$ cat src/rtl/mkio_word_receiver_if.sv
// Line-side and word-side signals of the MKIO word receiver.
// The slave modport is the receiver; the master modport is the transceiver/consumer side.
interface mkio_word_receiver_if;
  logic        rx_p;
  logic        rx_n;
  logic        rx_done;
  logic [15:0] rx_data;
  logic        rx_cd;
  logic        p_error;
  logic        rx_busy;

  modport master (
    output rx_p, rx_n,
    input  rx_done, rx_data, rx_cd, p_error, rx_busy
  );

  modport slave (
    input  rx_p, rx_n,
    output rx_done, rx_data, rx_cd, p_error, rx_busy
  );
endinterface

$ cat src/rtl/mkio_word_receiver.sv
// MIL-STD-1553 Manchester-II word receiver: sync detection, 16 data bits MSB first,
// odd parity, one rx_done pulse per frame with sync type and error flag.
module mkio_word_receiver #(
  parameter int CLKS_PER_BIT = 16,
  parameter int SYNC_MIN     = 20
) (
  input  logic                clk,
  input  logic                reset,
  mkio_word_receiver_if.slave bus
);
  localparam int PW = $clog2(CLKS_PER_BIT);
  localparam logic [1:0]    LVL_HI    = 2'b10;
  localparam logic [1:0]    LVL_LO    = 2'b01;
  localparam logic [7:0]    SYNC_MIN_C = 8'(SYNC_MIN);
  localparam logic [7:0]    SYNC_LAST = 8'((3 * CLKS_PER_BIT) / 2 - 1);
  localparam logic [PW-1:0] PH_A      = PW'(CLKS_PER_BIT / 4);
  localparam logic [PW-1:0] PH_B      = PW'((3 * CLKS_PER_BIT) / 4);
  localparam logic [PW-1:0] PH_LAST   = PW'(CLKS_PER_BIT - 1);

  typedef enum logic [1:0] {IDLE = 2'd0, SYNC2 = 2'd1, DATA = 2'd2} state_e;

  state_e        state_q, state_d;
  logic [1:0]    sync1_q, sync2_q, prev_q;
  logic [7:0]    run_q, run_d;
  logic [7:0]    cnt_q, cnt_d;
  logic [PW-1:0] phase_q, phase_d;
  logic [4:0]    bit_q, bit_d;
  logic [1:0]    samp_a_q, samp_a_d;
  logic [15:0]   shreg_q, shreg_d;
  logic          man_err_q, man_err_d;
  logic          cd_next_q, cd_next_d;
  logic          rx_done_q, rx_done_d;
  logic [15:0]   rx_data_q, rx_data_d;
  logic          rx_cd_q, rx_cd_d;
  logic          p_error_q, p_error_d;
  logic          rx_busy_q, rx_busy_d;

  logic          change_s, valid_s, prev_valid_s, bit_val_s, bit_bad_s;

  // Next-state logic for line tracking, FSM and word assembly
  always_comb begin
    change_s     = (sync2_q != prev_q);
    valid_s      = (sync2_q == LVL_HI) || (sync2_q == LVL_LO);
    prev_valid_s = (prev_q == LVL_HI) || (prev_q == LVL_LO);
    bit_val_s    = (samp_a_q == LVL_HI) && (sync2_q == LVL_LO);
    bit_bad_s    = !(bit_val_s || ((samp_a_q == LVL_LO) && (sync2_q == LVL_HI)));

    if (change_s) begin
      run_d = 8'd1;
    end else if (run_q == 8'd255) begin
      run_d = run_q;
    end else begin
      run_d = run_q + 8'd1;
    end

    state_d   = state_q;
    cnt_d     = cnt_q;
    phase_d   = phase_q;
    bit_d     = bit_q;
    samp_a_d  = samp_a_q;
    shreg_d   = shreg_q;
    man_err_d = man_err_q;
    cd_next_d = cd_next_q;
    rx_done_d = 1'b0;
    rx_data_d = rx_data_q;
    rx_cd_d   = rx_cd_q;
    p_error_d = p_error_q;

    case (state_q)
      IDLE: begin
        // A HI<->LO edge after a long enough first half marks the mid-sync point
        if (change_s && valid_s && prev_valid_s && (run_q >= SYNC_MIN_C)) begin
          state_d   = SYNC2;
          cnt_d     = 8'd1;
          cd_next_d = (prev_q == LVL_LO);
          man_err_d = 1'b0;
          shreg_d   = 16'h0000;
        end else begin
          state_d = IDLE;
        end
      end
      SYNC2: begin
        cnt_d = cnt_q + 8'd1;
        if ((change_s || !valid_s) && (cnt_q < SYNC_MIN_C)) begin
          state_d = IDLE;
        end else if (cnt_q == SYNC_LAST) begin
          state_d = DATA;
          phase_d = '0;
          bit_d   = 5'd0;
        end else begin
          state_d = SYNC2;
        end
      end
      DATA: begin
        if (phase_q == PH_LAST) begin
          phase_d = '0;
          bit_d   = bit_q + 5'd1;
        end else begin
          phase_d = phase_q + PW'(1);
        end
        if (phase_q == PH_A) begin
          samp_a_d = sync2_q;
        end else if (phase_q == PH_B) begin
          man_err_d = man_err_q | bit_bad_s;
          if (bit_q == 5'd16) begin
            state_d   = IDLE;
            rx_done_d = 1'b1;
            rx_data_d = shreg_q;
            rx_cd_d   = cd_next_q;
            p_error_d = man_err_q | bit_bad_s | ~((^shreg_q) ^ bit_val_s);
          end else begin
            shreg_d = {shreg_q[14:0], bit_val_s};
          end
        end else begin
          samp_a_d = samp_a_q;
        end
      end
      default: begin
        state_d = IDLE;
      end
    endcase

    rx_busy_d = (state_d == SYNC2) || (state_d == DATA);
  end

  // State and output registers with asynchronous reset
  always_ff @(posedge clk or posedge reset) begin
    if (reset) begin
      sync1_q   <= 2'b00;
      sync2_q   <= 2'b00;
      prev_q    <= 2'b00;
      run_q     <= 8'd0;
      state_q   <= IDLE;
      cnt_q     <= 8'd0;
      phase_q   <= '0;
      bit_q     <= 5'd0;
      samp_a_q  <= 2'b00;
      shreg_q   <= 16'h0000;
      man_err_q <= 1'b0;
      cd_next_q <= 1'b0;
      rx_done_q <= 1'b0;
      rx_data_q <= 16'h0000;
      rx_cd_q   <= 1'b0;
      p_error_q <= 1'b0;
      rx_busy_q <= 1'b0;
    end else begin
      sync1_q   <= {bus.rx_p, bus.rx_n};
      sync2_q   <= sync1_q;
      prev_q    <= sync2_q;
      run_q     <= run_d;
      state_q   <= state_d;
      cnt_q     <= cnt_d;
      phase_q   <= phase_d;
      bit_q     <= bit_d;
      samp_a_q  <= samp_a_d;
      shreg_q   <= shreg_d;
      man_err_q <= man_err_d;
      cd_next_q <= cd_next_d;
      rx_done_q <= rx_done_d;
      rx_data_q <= rx_data_d;
      rx_cd_q   <= rx_cd_d;
      p_error_q <= p_error_d;
      rx_busy_q <= rx_busy_d;
    end
  end

  assign bus.rx_done = rx_done_q;
  assign bus.rx_data = rx_data_q;
  assign bus.rx_cd   = rx_cd_q;
  assign bus.p_error = p_error_q;
  assign bus.rx_busy = rx_busy_q;
endmodule

$ cat src/flat_wrapper.sv
// flat-port wrapper written by rule: the top's interface ports become plain ports
module mkio_word_receiver_flat 
#(
  parameter int CLKS_PER_BIT = 16,
  parameter int SYNC_MIN     = 20
)
  (clk, reset, bus_rx_p, bus_rx_n, bus_rx_done, bus_rx_data, bus_rx_cd, bus_p_error, bus_rx_busy);
  mkio_word_receiver_if bus_i ();
  input  logic clk;
  input  logic reset;
  input wire logic [$bits(bus_i.rx_p)-1:0] bus_rx_p;
  input wire logic [$bits(bus_i.rx_n)-1:0] bus_rx_n;
  output wire logic [$bits(bus_i.rx_done)-1:0] bus_rx_done;
  output wire logic [$bits(bus_i.rx_data)-1:0] bus_rx_data;
  output wire logic [$bits(bus_i.rx_cd)-1:0] bus_rx_cd;
  output wire logic [$bits(bus_i.p_error)-1:0] bus_p_error;
  output wire logic [$bits(bus_i.rx_busy)-1:0] bus_rx_busy;
  assign bus_i.rx_p = bus_rx_p;
  assign bus_i.rx_n = bus_rx_n;
  assign bus_rx_done = bus_i.rx_done;
  assign bus_rx_data = bus_i.rx_data;
  assign bus_rx_cd = bus_i.rx_cd;
  assign bus_p_error = bus_i.p_error;
  assign bus_rx_busy = bus_i.rx_busy;
  mkio_word_receiver #(.CLKS_PER_BIT(CLKS_PER_BIT), .SYNC_MIN(SYNC_MIN)) u_core (.clk(clk), .reset(reset), .bus(bus_i));
endmodule
$ cat config.mk
export PLATFORM = asap7
export DESIGN_NAME = mkio_word_receiver_flat
export DESIGN_NICKNAME = d
export VERILOG_FILES = /design/src/rtl/mkio_word_receiver_if.sv /design/src/rtl/mkio_word_receiver.sv /design/src/flat_wrapper.sv
export SDC_FILE = /design/constraint.sdc
export NUM_CORES = 1
export LEC_CHECK = 0
export BUFFER_PORTS_ARGS = -buffer_cell BUFx2_ASAP7_75t_R
export CORE_MARGIN = 1
export CORE_UTILIZATION = 48
export CORNER = TC
export CTS_BUF_LIST = BUFx2_ASAP7_75t_R BUFx4_ASAP7_75t_R BUFx8_ASAP7_75t_R
export DETAILED_ROUTE_END_ITERATION = 8
export PLACE_DENSITY_LB_ADDON = 0.25
export SLEW_MARGIN = 25
export SYNTH_ARGS = -nofsm -noshare
export SYNTH_HDL_FRONTEND = slang
export SYNTH_SLANG_ARGS = --single-unit
$ cat constraint.sdc
# times in ps, capacitances in fF
create_clock -name clk -period 310 [get_ports clk]
set_clock_uncertainty 15 [all_clocks]
set_input_delay 15.5 -clock clk [delete_from_list [all_inputs] [get_ports clk]]
set_output_delay 15.5 -clock clk [all_outputs]
set_load 5 [all_outputs]
$ cat asap7_excerpts/config.mk
# Excerpt of asap7/config.mk
# A value set with ?= is a default, which the design's own settings replace.
export DONT_USE_CELLS          = *x1p*_ASAP7* *xp*_ASAP7*
export DONT_USE_CELLS          += SDF* ICG*
export IO_PLACER_H             ?= M4
export IO_PLACER_V             ?= M5
export PLACE_DENSITY ?= 0.60
export MIN_ROUTING_LAYER       ?= M2
export MIN_CLK_ROUTING_LAYER   ?= M4
export MAX_ROUTING_LAYER       ?= M7
$ cat asap7_excerpts/tech.lef
# Excerpt of asap7/lef/asap7_tech_1x_201209.lef
LAYER M1
  TYPE ROUTING ;
  DIRECTION VERTICAL ;
  PITCH 0.036 ;
  WIDTH 0.018 ;
END M1
LAYER M2
  TYPE ROUTING ;
  DIRECTION HORIZONTAL ;
  WIDTH 0.018 ;
  PITCH 0.045 0.036 ;
END M2
LAYER M3
  TYPE ROUTING ;
  DIRECTION VERTICAL ;
  PITCH 0.036 ;
  WIDTH 0.018 ;
END M3
LAYER M4
  TYPE ROUTING ;
  DIRECTION HORIZONTAL ;
  PITCH 0.048 ;
  WIDTH 0.024 ;
END M4
LAYER M5
  TYPE ROUTING ;
  DIRECTION VERTICAL ;
  PITCH 0.048 ;
  WIDTH 0.024 ;
END M5
LAYER M6
  TYPE ROUTING ;
  DIRECTION HORIZONTAL ;
  PITCH 0.064 ;
  WIDTH 0.032 ;
END M6
LAYER M7
  TYPE ROUTING ;
  DIRECTION VERTICAL ;
  PITCH 0.064 ;
  WIDTH 0.032 ;
  TYPE ROUTING ;
  DIRECTION VERTICAL ;
END M7
# Excerpt of asap7/lef/asap7sc7p5t_28_R_1x_220121a.lef
SITE asap7sc7p5t
  CLASS CORE ;
  SIZE 0.054 BY 0.270 ;
END asap7sc7p5t
$ cat asap7_excerpts/setRC.tcl
# Excerpt of asap7/setRC.tcl
# kohm/um and fF/um, for estimates until the routed wires are extracted.
set_layer_rc -layer M2 -resistance 4.62311E-02 -capacitance 1.84542E-01
set_layer_rc -layer M3 -resistance 3.63251E-02 -capacitance 1.53955E-01
set_layer_rc -layer M4 -resistance 2.03083E-02 -capacitance 1.89434E-01
set_layer_rc -layer M5 -resistance 1.93005E-02 -capacitance 1.71593E-01
set_layer_rc -layer M6 -resistance 1.18619E-02 -capacitance 1.76146E-01
set_layer_rc -layer M7 -resistance 1.25311E-02 -capacitance 1.47030E-01
set_wire_rc -signal -resistance 3.23151E-02 -capacitance 1.73323E-01
set_wire_rc -clock -resistance 5.13971E-02 -capacitance 1.44549E-01
$ cat asap7_excerpts/cells.lib
/* Parts of the Liberty data used for synthesis and timing (excerpt, values as in the source). It
   holds, for a selection of cell families, the type with the most instances after synthesis of run
   1. It also covers part of the worst setup path after layout of run 1. Some of that path's arcs
   have their delay table, with only the index points near the path's slews and loads. Where several
   tables fit an arc's edges, the slowest sets its delay; tables that set no delay on this path are
   left out. The other tables are samples, cut to their first index points. Units and nominal
   conditions, the same in each file, are given once. Everything else is left out. */
/* asap7/lib/NLDM/asap7sc7p5t_INVBUF_RVT_TT_nldm_220122.lib.gz */
library (asap7sc7p5t_INVBUF_RVT_TT_nldm_211120) {
  delay_model : table_lookup;
  capacitive_load_unit (1,ff);
  leakage_power_unit : "1pW";
  time_unit : "1ps";
  voltage_unit : "1V";
  input_threshold_pct_fall : 50;
  input_threshold_pct_rise : 50;
  nom_temperature : 25;
  nom_voltage : 0.7;
  output_threshold_pct_fall : 50;
  output_threshold_pct_rise : 50;
  slew_lower_threshold_pct_fall : 10;
  slew_lower_threshold_pct_rise : 10;
  slew_upper_threshold_pct_fall : 90;
  slew_upper_threshold_pct_rise : 90;
  operating_conditions (PVT_0P7V_25C) {
    process : 1;
    temperature : 25;
    voltage : 0.7;
  }
  cell (INVx1_ASAP7_75t_R) {
    area : 0.04374;
    leakage_power () {
      value : 51.1588;
    }
    pin (Y) {
      direction : output;
      function : "!A";
    }
    pin (A) {
      direction : input;
      capacitance : 0.619928;
      rise_capacitance : 0.619928;
      fall_capacitance : 0.619647;
    }
  }
}
/* asap7/lib/NLDM/asap7sc7p5t_SEQ_RVT_TT_nldm_220123.lib */
library (asap7sc7p5t_SEQ_RVT_TT_nldm_220123) {
  lu_table_template (delay_template_7x7) {
    variable_1 : input_net_transition;
    variable_2 : total_output_net_capacitance;
  }
  power_lut_template (passive_power_template_7x1) {
    variable_1 : input_transition_time;
  }
  cell (DFFASRHQNx1_ASAP7_75t_R) {
    area : 0.37908;
    leakage_power () {
      value : 288.555;
    }
    pin (QN) {
      direction : output;
      function : "IQN";
      timing () {
        related_pin : "CLK";
        timing_sense : non_unate;
        timing_type : rising_edge;
        cell_fall (delay_template_7x7) {
          index_1 ("40, 80");
          index_2 ("1.44, 2.88, 5.76");
          values ( \
            "68.8819, 77.9739, 91.4094", \
            "77.1001, 86.1947, 99.6339" \
          );
        }
      }
    }
    pin (CLK) {
      direction : input;
      capacitance : 0.462899;
      rise_capacitance : 0.462899;
      fall_capacitance : 0.461096;
      internal_power () {
        when : "(!D * !RESETN * !SETN * !QN)";
        rise_power (passive_power_template_7x1) {
          index_1 ("5, 10");
          values ( \
            "0.267014, 0.264108" \
          );
        }
      }
    }
    pin (D) {
      direction : input;
      capacitance : 0.561679;
      rise_capacitance : 0.561679;
      fall_capacitance : 0.558755;
    }
    pin (RESETN) {
      direction : input;
      capacitance : 0.73979;
      rise_capacitance : 0.73979;
      fall_capacitance : 0.737324;
    }
    pin (SETN) {
      direction : input;
      capacitance : 1.07945;
      rise_capacitance : 1.07724;
      fall_capacitance : 1.07945;
    }
    ff (IQN,IQNN) {
      clear : "!SETN";
      clocked_on : "CLK";
      next_state : "!D";
      preset : "!RESETN";
    }
  }
}
/* asap7/lib/NLDM/asap7sc7p5t_SIMPLE_RVT_TT_nldm_211120.lib.gz */
library (asap7sc7p5t_SIMPLE_RVT_TT_nldm_211120) {
  lu_table_template (delay_template_7x7_x1) {
    variable_1 : input_net_transition;
    variable_2 : total_output_net_capacitance;
  }
  cell (AND2x2_ASAP7_75t_R) {
    area : 0.08748;
    pin (Y) {
      direction : output;
      function : "(A * B)";
      timing () {
        related_pin : "A";
        timing_sense : positive_unate;
        timing_type : combinational;
        cell_rise (delay_template_7x7_x1) {
          index_1 ("5, 10, 20");
          index_2 ("1.44, 2.88, 5.76");
          values ( \
            "19.6216, 23.2398, 29.5261", \
            "20.8447, 24.452, 30.7625", \
            "23.1758, 26.7769, 33.0713" \
          );
        }
      }
    }
    pin (A) {
      direction : input;
      capacitance : 0.483326;
      rise_capacitance : 0.483326;
      fall_capacitance : 0.470103;
    }
    pin (B) {
      direction : input;
      capacitance : 0.526322;
      rise_capacitance : 0.526025;
      fall_capacitance : 0.526322;
    }
  }
  cell (OR2x2_ASAP7_75t_R) {
    area : 0.08748;
    pin (Y) {
      direction : output;
      function : "(A) + (B)";
      timing () {
        related_pin : "A";
        timing_sense : positive_unate;
        timing_type : combinational;
        cell_fall (delay_template_7x7_x1) {
          index_1 ("20, 40, 80");
          index_2 ("2.88, 5.76");
          values ( \
            "30.695, 36.3814", \
            "35.3714, 41.1203", \
            "42.3863, 48.3044" \
          );
        }
      }
    }
    pin (A) {
      direction : input;
      capacitance : 0.506717;
      rise_capacitance : 0.495458;
      fall_capacitance : 0.506717;
    }
    pin (B) {
      direction : input;
      capacitance : 0.520764;
      rise_capacitance : 0.520764;
      fall_capacitance : 0.519559;
    }
  }
  cell (OR3x1_ASAP7_75t_R) {
    area : 0.08748;
    leakage_power () {
      value : 98.7865;
    }
    pin (Y) {
      direction : output;
      function : "(A) + (B) + (C)";
    }
    pin (A) {
      direction : input;
      capacitance : 0.591509;
      rise_capacitance : 0.591509;
      fall_capacitance : 0.589412;
    }
    pin (B) {
      direction : input;
      capacitance : 0.553062;
      rise_capacitance : 0.541743;
      fall_capacitance : 0.553062;
    }
    pin (C) {
      direction : input;
      capacitance : 0.553348;
      rise_capacitance : 0.540973;
      fall_capacitance : 0.553348;
    }
  }
  cell (OR4x1_ASAP7_75t_R) {
    area : 0.10206;
    pin (Y) {
      direction : output;
      function : "(A) + (B) + (C) + (D)";
      timing () {
        related_pin : "A";
        timing_sense : positive_unate;
        timing_type : combinational;
        cell_fall (delay_template_7x7_x1) {
          index_1 ("20, 40");
          index_2 ("0.72, 1.44, 2.88, 5.76");
          values ( \
            "34.8746, 38.9533, 45.5377, 56.5837", \
            "40.6072, 44.657, 51.1899, 62.2446" \
          );
        }
      }
    }
    pin (A) {
      direction : input;
      capacitance : 0.596175;
      rise_capacitance : 0.596175;
      fall_capacitance : 0.592498;
    }
    pin (B) {
      direction : input;
      capacitance : 0.551855;
      rise_capacitance : 0.541074;
      fall_capacitance : 0.551855;
    }
    pin (C) {
      direction : input;
      capacitance : 0.547777;
      rise_capacitance : 0.537029;
      fall_capacitance : 0.547777;
    }
    pin (D) {
      direction : input;
      capacitance : 0.567232;
      rise_capacitance : 0.554792;
      fall_capacitance : 0.567232;
    }
  }
  cell (OR5x1_ASAP7_75t_R) {
    area : 0.11664;
    pin (Y) {
      direction : output;
      function : "(A) + (B) + (C) + (D) + (E)";
      timing () {
        related_pin : "D";
        timing_sense : positive_unate;
        timing_type : combinational;
        cell_fall (delay_template_7x7_x1) {
          index_1 ("40, 80");
          index_2 ("0.72, 1.44, 2.88");
          values ( \
            "51.3961, 55.9351, 63.1926", \
            "56.8545, 61.5112, 68.937" \
          );
        }
      }
    }
    pin (A) {
      direction : input;
      capacitance : 0.516661;
      rise_capacitance : 0.516661;
      fall_capacitance : 0.515297;
    }
    pin (B) {
      direction : input;
      capacitance : 0.469667;
      rise_capacitance : 0.458156;
      fall_capacitance : 0.469667;
    }
    pin (C) {
      direction : input;
      capacitance : 0.468006;
      rise_capacitance : 0.456165;
      fall_capacitance : 0.468006;
    }
    pin (D) {
      direction : input;
      capacitance : 0.468636;
      rise_capacitance : 0.457041;
      fall_capacitance : 0.468636;
    }
    pin (E) {
      direction : input;
      capacitance : 0.505944;
      rise_capacitance : 0.493509;
      fall_capacitance : 0.505944;
    }
  }
  cell (XOR2x2_ASAP7_75t_R) {
    area : 0.16038;
    pin (Y) {
      direction : output;
      function : "(A * !B) + (!A * B)";
      timing () {
        related_pin : "A";
        timing_sense : negative_unate;
        timing_type : combinational;
        when : "B";
        cell_rise (delay_template_7x7_x1) {
          index_1 ("10, 20");
          index_2 ("1.44, 2.88, 5.76");
          values ( \
            "33.7981, 37.603, 44.1245", \
            "37.0541, 40.8184, 47.3287" \
          );
        }
      }
    }
    pin (A) {
      direction : input;
      capacitance : 0.920837;
      rise_capacitance : 0.839147;
      fall_capacitance : 0.920837;
    }
    pin (B) {
      direction : input;
      capacitance : 0.972031;
      rise_capacitance : 0.972031;
      fall_capacitance : 0.964337;
    }
  }
}
**Cells and area after synthesis of run 1, for the excerpt's cell types**

Cells by type:

| cell | count | total area (sq um) |
|---|---|---|
| DFFASRHQNx1 | 73 | 27.673 |
| INVx1 | 54 | 2.362 |
| OR3x1 | 33 | 2.887 |
| OR4x1 | 8 | 0.816 |
| AND2x2 | 8 | 0.700 |
| OR5x1 | 4 | 0.467 |
| XOR2x2 | 3 | 0.481 |
| OR2x2 | 3 | 0.262 |
| types not in the excerpt (21) | 161 | 17.132 |
| total | 347 | 52.780 |

**Cell delays on the worst setup path of the routed design of run 1**

With extracted wires. A load is pins plus wire; the timer also models wire resistance, so a delay can differ from the table's value at that load.

- Kind: reg-to-reg
- Clock arrival at the launching flip-flop: 64.3 ps

Arcs:

| cell | arc | edge in and out | input wire delay (ps) | input transition (ps) | fanout | output load (fF) | cell delay (ps) |
|---|---|---|---|---|---|---|---|
| DFFASRHQNx1 | CLK -> QN | rise -> fall | 0.0 | 40.2 | 5 | 3.91 | 82.6 |
| OR5x1 | D -> Y | fall -> fall | 0.6 | 46.7 | 2 | 1.61 | 57.7 |
| OR4x1 | A -> Y | fall -> fall | 0.2 | 23.2 | 2 | 1.59 | 40.5 |
| OR2x2 | A -> Y | fall -> fall | 0.1 | 20.6 | 4 | 3.49 | 31.8 |
| XOR2x2 | A -> Y | fall -> rise | 0.5 | 19.0 | 1 | 0.62 | 34.6 |
| AND2x2 | A -> Y | rise -> rise | 0.1 | 9.6 | 1 | 0.75 | 19.0 |

- Data arrival time: 331.9 ps
- Required time: 342.5 ps
- Setup slack: 10.6 ps

==> results of run 1 <==
==> power groups by stage <==
stage	clock [mW]	sequential, mW	combinational (mW)
after floorplan	0	0.167	0.0188
after global placement	0	0.166	0.0242
after detailed placement	0	0.166	0.0245
after CTS	0.157	0.160	0.0272
after global routing	0.164	0.160	0.0294
final	0.154	0.160	0.0275
==> per-stage QoR <==
stage / total power [mW] / cells
global route: 0.353 / 558
detailed placement: 0.190 / 529
global placement: 0.190 / 529
finish: 0.341 / 558
floorplan: 0.185 / 419
CTS: 0.344 / 558
==> per-layer routing <==
metal | up-vias | track usage
M7 | - | 0
M6 | 0 | 0
M5 | 0 | 0.0217
M4 | 16 | 0.0178
M3 | 121 | 0.141
M2 | 1875 | 0.151
M1 | 1330 | -
==> kinds of logic after synthesis <==
kind of cell / after synthesis
AO/OA/AOI/OAI: 73
XOR/XNOR: 23
buffers and inverters: 66
flip-flops: 73
other: 1
AND/OR/NAND/NOR: 111
==> sequential cells by signal, indices dropped and copies added (netlist names) <==
signal,cells
u_core.bus.rx_busy,1
u_core.phase_q,4
u_core.state_q,2
u_core.bus.rx_data,16
u_core.samp_a_q,2
u_core.run_q,8
u_core.cd_next_q,1
u_core.sync1_q,2
u_core.bus.rx_done,1
u_core.cnt_q,8
u_core.shreg_q,16
u_core.bit_q,5
u_core.bus.rx_cd,1
u_core.man_err_q,1
u_core.prev_q,2
u_core.sync2_q,2
u_core.bus.p_error,1
==> cell usage after synthesis <==
cell type and count:
AND2x2 8, AND3x1 10, AND3x2 1, AND4x1 5
AND5x1 1, AO21x1 12, AOI21x1 4, AOI221x1 1
BUFx2 9, BUFx3 1, BUFx6f 1, DFFASRHQNx1 73
INVx1 54, INVx2 1, NAND2x1 30, NOR2x1 7
NOR3x1 1, OA211x2 3, OA21x2 26, OA22x2 1
OAI21x1 25, OAI22x1 1, OR2x2 3, OR3x1 33
OR4x1 8, OR5x1 4, TIEHIx1 1, XNOR2x2 20
XOR2x2 3
==> cell type report <==
class                           count  area, um^2
Tie cell                           73        3.19
Multi-Input combinational cell    207        21.8
Tap cell                           76        2.22
Timing Repair Buffer               58        4.67
Clock buffer                       10       0.831
Fill cell                         570        43.7
Sequential cell                    73        27.7
Inverter                           55        2.43
Clock inverter                      6       0.510
==> worst register-to-register path: cells and delay by family, from the launching register on <==
family           cells  stage delay, ps
AND/OR/NAND/NOR      4             150
flip-flops           1              83
XOR/XNOR             1              35
==> worst min path at each step <==
stage               startpoint                      to  depth (start not counted)
floorplan             bus_rx_n       u_core.sync1_q[0]                          0
global placement      bus_rx_p       u_core.sync1_q[1]                          1
detailed placement    bus_rx_n       u_core.sync1_q[0]                          1
CTS                      reset  u_core.bus.rx_data[11]                          6
global route          bus_rx_n       u_core.sync1_q[0]                          6
finish                   reset  u_core.bus.rx_data[11]                          6
==> cell usage in the layout (no fill, tap or decap), drive strengths merged <==
master | synthesis | layout
AND2 | 8 | 8
AND3 | 11 | 11
AND4 | 5 | 5
AND5 | 1 | 1
AO21 | 12 | 12
AOI21 | 4 | 4
AOI221 | 1 | 1
BUF | 11 | 68
DFFASRHQN | 73 | 73
INV | 55 | 61
NAND2 | 30 | 30
NOR2 | 7 | 7
NOR3 | 1 | 1
OA21 | 26 | 26
OA211 | 3 | 3
OA22 | 1 | 1
OAI21 | 25 | 25
OAI22 | 1 | 1
OR2 | 3 | 3
OR3 | 33 | 33
OR4 | 8 | 8
OR5 | 4 | 4
TIEHI | 1 | 73
XNOR2 | 20 | 20
XOR2 | 3 | 3
==> key figures, run 1 <==
Clocking
  – H-tree Lvls: 3
  – CTS tree: done
  – # clock sinks: 73
  – Clock latency on the worst-skew pair: 65 ps
  – CTS resizes: 0
  – Maximum clock path buffer count: 2
  – Hold buffer count at CTS: 13
  – Total CTS buffers: 9
  – Clk slew on worst S/H paths: 42 ps
  – Post-CTS Repair Setup Buffers: 0
  – CTS root buf: BUFx2

Cells and area
  – Ant diodes: 0
  – Nets: 481
  – Final Core Density: 0.592
  – Layout cell share with drive strength beyond 1: 0.293
  – Design area: 63.3 um^2
  – Area grow syn2layout: 19.9%

Floorplanning
  – DIE AREA: 156 um^2
  – Die Y: 12.5 um
  – I/O pins: 24
  – Starting Density: 0.494
  – Die width: 12.5 um
  – Core area: 107 um^2
  – Site Rows: 38

Routing
  – Final ANT Viol Nets: 0
  – WL M4: 53 um
  – WL per Instance: 1.42 um
  – WL M3: 408 um
  – M2 wire length: 316 um
  – DRT iter0 DRCs: 79
  – # DRC: 0
  – DRT Pass-1 Iters: 2
  – Routed WL: 795 um
  – Routed vias/inst: 5.99
  – Uppermost layer routed: M5
  – Vias: 3342

Placed design
  – Port Buffers: 23
  – RePlAce Congestion: 0.534
  – Placed cell areas: 61.0 um^2
  – Pre-CTS setup slack: 19.3 ps
  – HPWL Detailed: 555 um

Setup path
  – CP top delay family: simple AND/OR/NAND/NOR gates
  – Worst path buffer plus inverter count: 0
  – Slowest CP cell: DFFASRHQNx1
  – End of the worst register-to-register path: u_core.bit_q[3]
  – Reg2reg start: u_core.phase_q[1]
  – Kind of end point of the critical path: flop
  – Startpoint Class: flop
  – Max incr delay on CP: 83 ps
  – Reg2reg path depth: 5
  – CP endpoint: u_core.bit_q[3]
  – Required time worst endpoint: 343 ps
  – CP max FO: 5
  – Reg-to-reg slack, setup: 11 ps
  – Cells along the critical path: OR5x1 > OR4x1 > OR2x2 > XOR2x2 > AND2x2
  – Crit Path Class: reg -> reg
  – Critical path launch point: u_core.phase_q[1]
  – Critical Path Stages: 5
  – Worst EP arrival: 332 ps

Power and ir drop
  – Internal power: 0.217 mW
  – Reported net switching power: 0.124 mW
  – Sequential share of power: 0.468
  – Comb pwr share: 0.081
  – Switching Share: 0.364
  – Leak: 50.3 nW
  – Pwr dens: 5390 nW/um^2
  – Clock power share: 0.451
  – Worst vdd ir: 2.97 mV

GRT
  – Global route overflow: 0
  – Vias in the first global route: 3111
  – First-pass GRT wire length: 1.37 mm
  – Maximum number of pins on one net before global-route repair: 74
  – GR Util All Layers: 0.0677

Synthesis
  – Register bit total from synthesis: 73
  – Synth cell types: 29
  – Complex-gate fraction of the synthesized area: 0.150
  – Synth area leader: DFFASRHQNx1
  – Area contributors post-synth: DFFASRHQNx1 (52%), XNOR2x2 (6.1%), OAI21x1 (5.5%)
  – Post-Synthesis Cells: 347
  – Xor/xnor share of the synthesized area: 0.0699
  – Syn_area_per_cell: 0.152 um^2
  – Post-synthesis simple-gate area fraction: 0.192
  – Seq/Total Area, Yosys: 0.524
  – Yosys warnings: 1
  – Share of the synthesized area in the top cell type: 0.524
  – Main combinational cell family by area after synthesis: simple AND/OR/NAND/NOR gates
  – Netlist Area Pre-Place: 52.8 um^2
  – Adder-cell share of the synthesized area: 0

STA
  – Final Setup Violations: 0
  – Final min period: 299 ps
  – F_max: 3340 MHz
  – RSZ-0062 raised after global routing: false
  – Hold Violations, Final: 0
  – Final setup margin: 10.6 ps
  – Slew Limit Fails: 0
  – Slew @ Worst Pin: 127 ps
  – Period utilization: 0.966
  – Hold WS: 12.2 ps
  – Final TNS setup: 0 ps
  – Slew margin rel.: 0.605

Worst hold path
  – HP Class: in -> async

Run
  – Max Cap Viol: 0

Run status
  – Run status: completed
Note: power is estimated with default switching activity, not from simulation.
==> inputs of run 2 (changes only) <==
CORE_ASPECT_RATIO = 0.7   (was unset)
SETUP_SLACK_MARGIN = 20.0   (was unset)
==> run 2 against run 1 <==
Against the previous run: power increased by 7.2%; die area increased by 0.43%; wire length increased by 8.4%; clock power increased by 15%; fmax increased by 2.5%; sequential share of layout area decreased by 0.54 points; worst setup slack improved by 7.4 ps; first-iteration DRC count decreased by 47%; via count increased by 5.7%; critical path type unchanged; highest routed layer unchanged; global-route usage increased by 0.23 points; worst hold slack got worse by 9.2 ps; critical path depth unchanged.
==> key figures, run 2 (synthesized netlist as in run 1, its figures left out) <==
Setup path
  – CP max FO: 7
  – Max incr delay on CP: 83 ps
  – Slowest CP cell: DFFASRHQNx1
  – Worst EP arrival: 327 ps
  – Required time worst endpoint: 345 ps
  – Cells along the critical path: OR5x1 > OR4x1 > OR2x2 > XOR2x2 > AND2x2
  – Worst path buffer plus inverter count: 0
  – Startpoint Class: flop
  – CP top delay family: simple AND/OR/NAND/NOR gates
  – Crit Path Class: reg -> reg
  – Kind of end point of the critical path: flop

GRT
  – GR Util All Layers: 0.0699
  – First-pass GRT wire length: 1.40 mm
  – Global route overflow: 0
  – Vias in the first global route: 3135
  – Maximum number of pins on one net before global-route repair: 43

Routing
  – Routed WL: 862 um
  – DRT iter0 DRCs: 42
  – WL per Instance: 1.56 um
  – # DRC: 0
  – Final ANT Viol Nets: 0
  – DRT Pass-1 Iters: 3
  – Routed vias/inst: 6.37
  – Vias: 3531

Cells and area
  – Final cell count without fillers: 554
  – Area grow syn2layout: 21.4%
  – Fill count: 602
  – Nets: 489
  – Most frequent cells in the layout: DFFASRHQNx1 (73), TIEHIx1 (73), INVx1 (52)
  – Ant diodes: 0
  – Layout cell share with drive strength beyond 1: 0.304

Clocking
  – # clock sinks: 73
  – Total CTS buffers: 9
  – CTS tree: done
  – Maximum clock path buffer count: 2
  – H-tree Lvls: 3
  – Clk slew on worst S/H paths: 23 ps
  – CTS root buf: BUFx4
  – Clock latency on the worst-skew pair: 64 ps

STA
  – Final min period: 292 ps
  – Slew Limit Fails: 0
  – F_max: 3430 MHz
  – Period utilization: 0.942
  – RSZ-0062 raised after global routing: true
  – Slew @ Worst Pin: 136 ps
  – Final Setup Violations: 0
  – Slew margin rel.: 0.574
  – Hold Violations, Final: 0
  – Final TNS setup: 0 ps
  – Final setup margin: 18.1 ps

Power and ir drop
  – Power after layout: 0.366 mW
  – Leak: 52.5 nW
  – Pwr dens: 5710 nW/um^2
  – Worst vdd ir: 2.21 mV

Floorplanning
  – Die width: 14.5 um
  – Die Y: 10.8 um
  – DIE AREA: 157 um^2
  – I/O pins: 24
  – Starting Density: 0.490
  – Site Rows: 32
  – Core area: 108 um^2

Placed design
  – Port Buffers: 23
  – Placed Instances: 519
  – HPWL Detailed: 594 um
  – RePlAce Congestion: 0.535
  – Pre-CTS setup slack: 19.3 ps

Run
  – Max Cap Viol: 0

Worst hold path
  – HP Class: in -> reg

Run status
  – Run status: completed
## run 2: layer usage
layer	global-route usage	vias to the layer above	wire, um
M1	-	1350	-
M2	0.163	2013	374
M3	0.130	144	401
M4	0.0284	24	62
M5	0.0224	0	24
M6	0	0	0
M7	0	-	0
## run 2: power by group
part / leakage [nW] / total (mW) / switching (mW) / internal, mW
sequential: 10.5 / 0.160 / 0.00147 / 0.159
clock: 1.91 / 0.177 / 0.0977 / 0.0792
combinational: 40.1 / 0.0286 / 0.0184 / 0.0101
total: 52.5 / 0.366 / 0.118 / 0.248
## run 2: area by class of cell
class                      instances  area (um^2)  area share
sequential                        73         27.7       0.432
multi-input combinational        209         21.9       0.343
timing repair buffer              64         5.32      0.0831
tie                               73         3.19      0.0498
inverter                          55         2.45      0.0382
tap                               64         1.87      0.0291
clock buffer                      11         1.27      0.0198
clock inverter                     5        0.350     0.00546
## run 2: worst reg2reg max path, stage by stage, from the launching register on
cell         delay (ps)
DFFASRHQNx1          83
OR5x1                54
OR4x1                41
OR2x2                32
XOR2x2               34
AND2x2               19
## run 2: final timing paths
| check | startpoint | endpoint | slack, ps | depth (start not counted) |
|---|---|---|---|---|
| max | u_core.state_q[1] | u_core.bit_q[3] | 18 | 5 |
| min | bus_rx_p | u_core.sync1_q[1] | 3 | 5 |
| max reg2reg | u_core.state_q[1] | u_core.bit_q[3] | 18 | 5 |
| min reg2reg | u_core.sync1_q[0] | u_core.sync2_q[0] | 29 | 1 |
| max in group asynchronous | reset | u_core.bus.rx_data[4] | 173 | 6 |
| min in group asynchronous | reset | u_core.bus.rx_data[11] | 7 | 5 |
## run 2: stage by stage
stage / hold WS (ps) / util / instance area (um^2)
4_1_cts: 0.233 / 0.589 / 63.5
5_1_grt: 0.165 / 0.594 / 64.1
3_5_place_dp: 6.00 / 0.565 / 60.9
2_1_floorplan: -9.88 / - / 56.0
6_report: 2.97 / 0.594 / 64.1
3_3_place_gp: 6.21 / 0.565 / 60.9
## run 2: timing repair
| action | 4_1_cts | 5_1_grt |
|---|---|---|
| setup buffers | 1 | 4 |
| setup endpoints to repair | 1 | 25 |
| gates resized for setup | 0 | 4 |
| hold endpoints to repair | 33 | 0 |
| hold buffers | 12 | 0 |
| cloned | 0 | 2 |
| pin swaps | 0 | 2 |
==> inputs of run 3 (changes only) <==
CORE_ASPECT_RATIO = unset   (was 0.7)
==> run 3 against run 2 <==
Against the previous run: flip-flop and latch count is the same; register-to-register slack gained 2 ps; largest power group is now registers; highest routed layer unchanged; via count shrank 3.1%.
==> key figures, run 3 (synthesized netlist as in run 1, its figures left out) <==
Routing
  – DRT iter0 DRCs: 50
  – Final ANT Viol Nets: 0
  – WL M3: 423 um
  – WL M4: 48 um
  – M2 wire length: 322 um
  – Routed vias/inst: 6.03
  – Routed WL: 814 um
  – Vias: 3421
  – WL per Instance: 1.44 um
  – # DRC: 0
  – DRT Pass-1 Iters: 2

Power and ir drop
  – Clock power share: 0.448
  – Worst vdd ir: 2.06 mV
  – Pwr dens: 5330 nW/um^2
  – Reported net switching power: 0.124 mW
  – Comb pwr share: 0.085
  – Sequential share of power: 0.466
  – Leak: 51.7 nW
  – Internal power: 0.217 mW
  – Switching Share: 0.364

Floorplanning
  – Starting Density: 0.494
  – Die width: 12.5 um
  – Core area: 107 um^2
  – Die Y: 12.5 um
  – I/O pins: 24
  – Site Rows: 38
  – DIE AREA: 156 um^2

Setup path
  – CP max FO: 4
  – Kind of end point of the critical path: flop
  – Crit Path Class: reg -> reg
  – Required time worst endpoint: 343 ps
  – Startpoint Class: flop
  – Worst EP arrival: 323 ps

GRT
  – Maximum number of pins on one net before global-route repair: 43
  – Global route overflow: 0
  – Vias in the first global route: 3167
  – First-pass GRT wire length: 1.35 mm
  – GR Util All Layers: 0.0666

STA
  – RSZ-0062 raised after global routing: true
  – Slew margin rel.: 0.596
  – Final Setup Violations: 0
  – Period utilization: 0.936
  – F_max: 3450 MHz
  – Final TNS setup: 0 ps
  – Final min period: 290 ps
  – Slew @ Worst Pin: 129 ps
  – Hold Violations, Final: 0
  – Slew Limit Fails: 0

Clocking
  – # clock sinks: 73
  – Total CTS buffers: 9
  – Clock latency on the worst-skew pair: 65 ps
  – CTS tree: done
  – Clk slew on worst S/H paths: 39 ps
  – Maximum clock path buffer count: 2
  – H-tree Lvls: 3
  – CTS root buf: BUFx2

Cells and area
  – Area grow syn2layout: 21.5%
  – Final Core Density: 0.600
  – Nets: 490
  – Layout cell share with drive strength beyond 1: 0.308
  – Ant diodes: 0
  – Most frequent cells in the layout: DFFASRHQNx1 (73), TIEHIx1 (73), INVx1 (53)

Placed design
  – HPWL Detailed: 561 um
  – RePlAce Congestion: 0.522
  – Port Buffers: 23

Run
  – Max Cap Viol: 0

Worst hold path
  – HP Class: in -> async

Run status
  – Run status: completed
## run 3: final cells by class
class                           count  area, um^2
Timing Repair Buffer               65        5.32
Multi-Input combinational cell    209        22.0
Inverter                           55        2.43
Clock inverter                      6       0.510
Sequential cell                    73        27.7
Tap cell                           76        2.22
Fill cell                         553        42.8
Clock buffer                       10       0.831
Tie cell                           73        3.19
## run 3: power by group through the flow
stage / Sequential [mW] / Combinational [mW] / Clock, mW
3_5_place_dp: 0.166 / 0.0245 / 0
5_1_grt: 0.159 / 0.0310 / 0.164
4_1_cts: 0.160 / 0.0274 / 0.156
6_report: 0.160 / 0.0292 / 0.153
2_1_floorplan: 0.167 / 0.0188 / 0
3_3_place_gp: 0.166 / 0.0243 / 0
## run 3: stage by stage
stage	power (mW)	setup slack (ps)	area (um^2)	instances	hold slack, ps
5_1_grt	0.355	15.4	64.2	567	3.13
4_1_cts	0.343	22.5	63.6	561	4.91
3_5_place_dp	0.190	24.0	61.1	529	6.04
6_report	0.342	19.9	64.2	567	5.14
3_3_place_gp	0.190	26.4	61.1	529	5.97
2_1_floorplan	0.185	0.0939	56.0	419	-9.88
## run 3: path summary, 6_finish.rpt
path / from / end / slack (ps) / depth (start not counted)
max: u_core.phase_q[1] / u_core.bit_q[3] / 20 / 5
min: reset / u_core.bus.rx_busy / 5 / 6
max reg2reg: u_core.phase_q[1] / u_core.bit_q[3] / 20 / 5
min reg2reg: u_core.sync1_q[0] / u_core.sync2_q[0] / 30 / 1
max in group asynchronous: reset / u_core.bus.rx_data[3] / 216 / 6
min in group clk: bus_rx_p / u_core.sync1_q[1] / 16 / 6
## run 3: what timing repair did
action	in CTS	in global routing
pin swaps	1	1
gates cloned	1	1
setup buffers	1	5
resized for setup	0	2
hold buffers	14	0
endpoints found under the hold margin	33	0
endpoints found under the setup margin	2	13
## run 3: worst max-delay path: stages, from the launching register on
cell         delay [ps]
DFFASRHQNx1          76
OR5x1                56
OR4x1                41
OR2x2                32
XOR2x2               34
AND2x2               19
## run 3: routing by layer
layer | track usage | vias up | share of wire
M1 | - | 1352 | -
M2 | 0.146 | 1948 | 0.40
M3 | 0.139 | 97 | 0.52
M4 | 0.0191 | 24 | 0.059
M5 | 0.0227 | 0 | 0.023
M6 | 0 | 0 | 0
M7 | 0 | - | 0
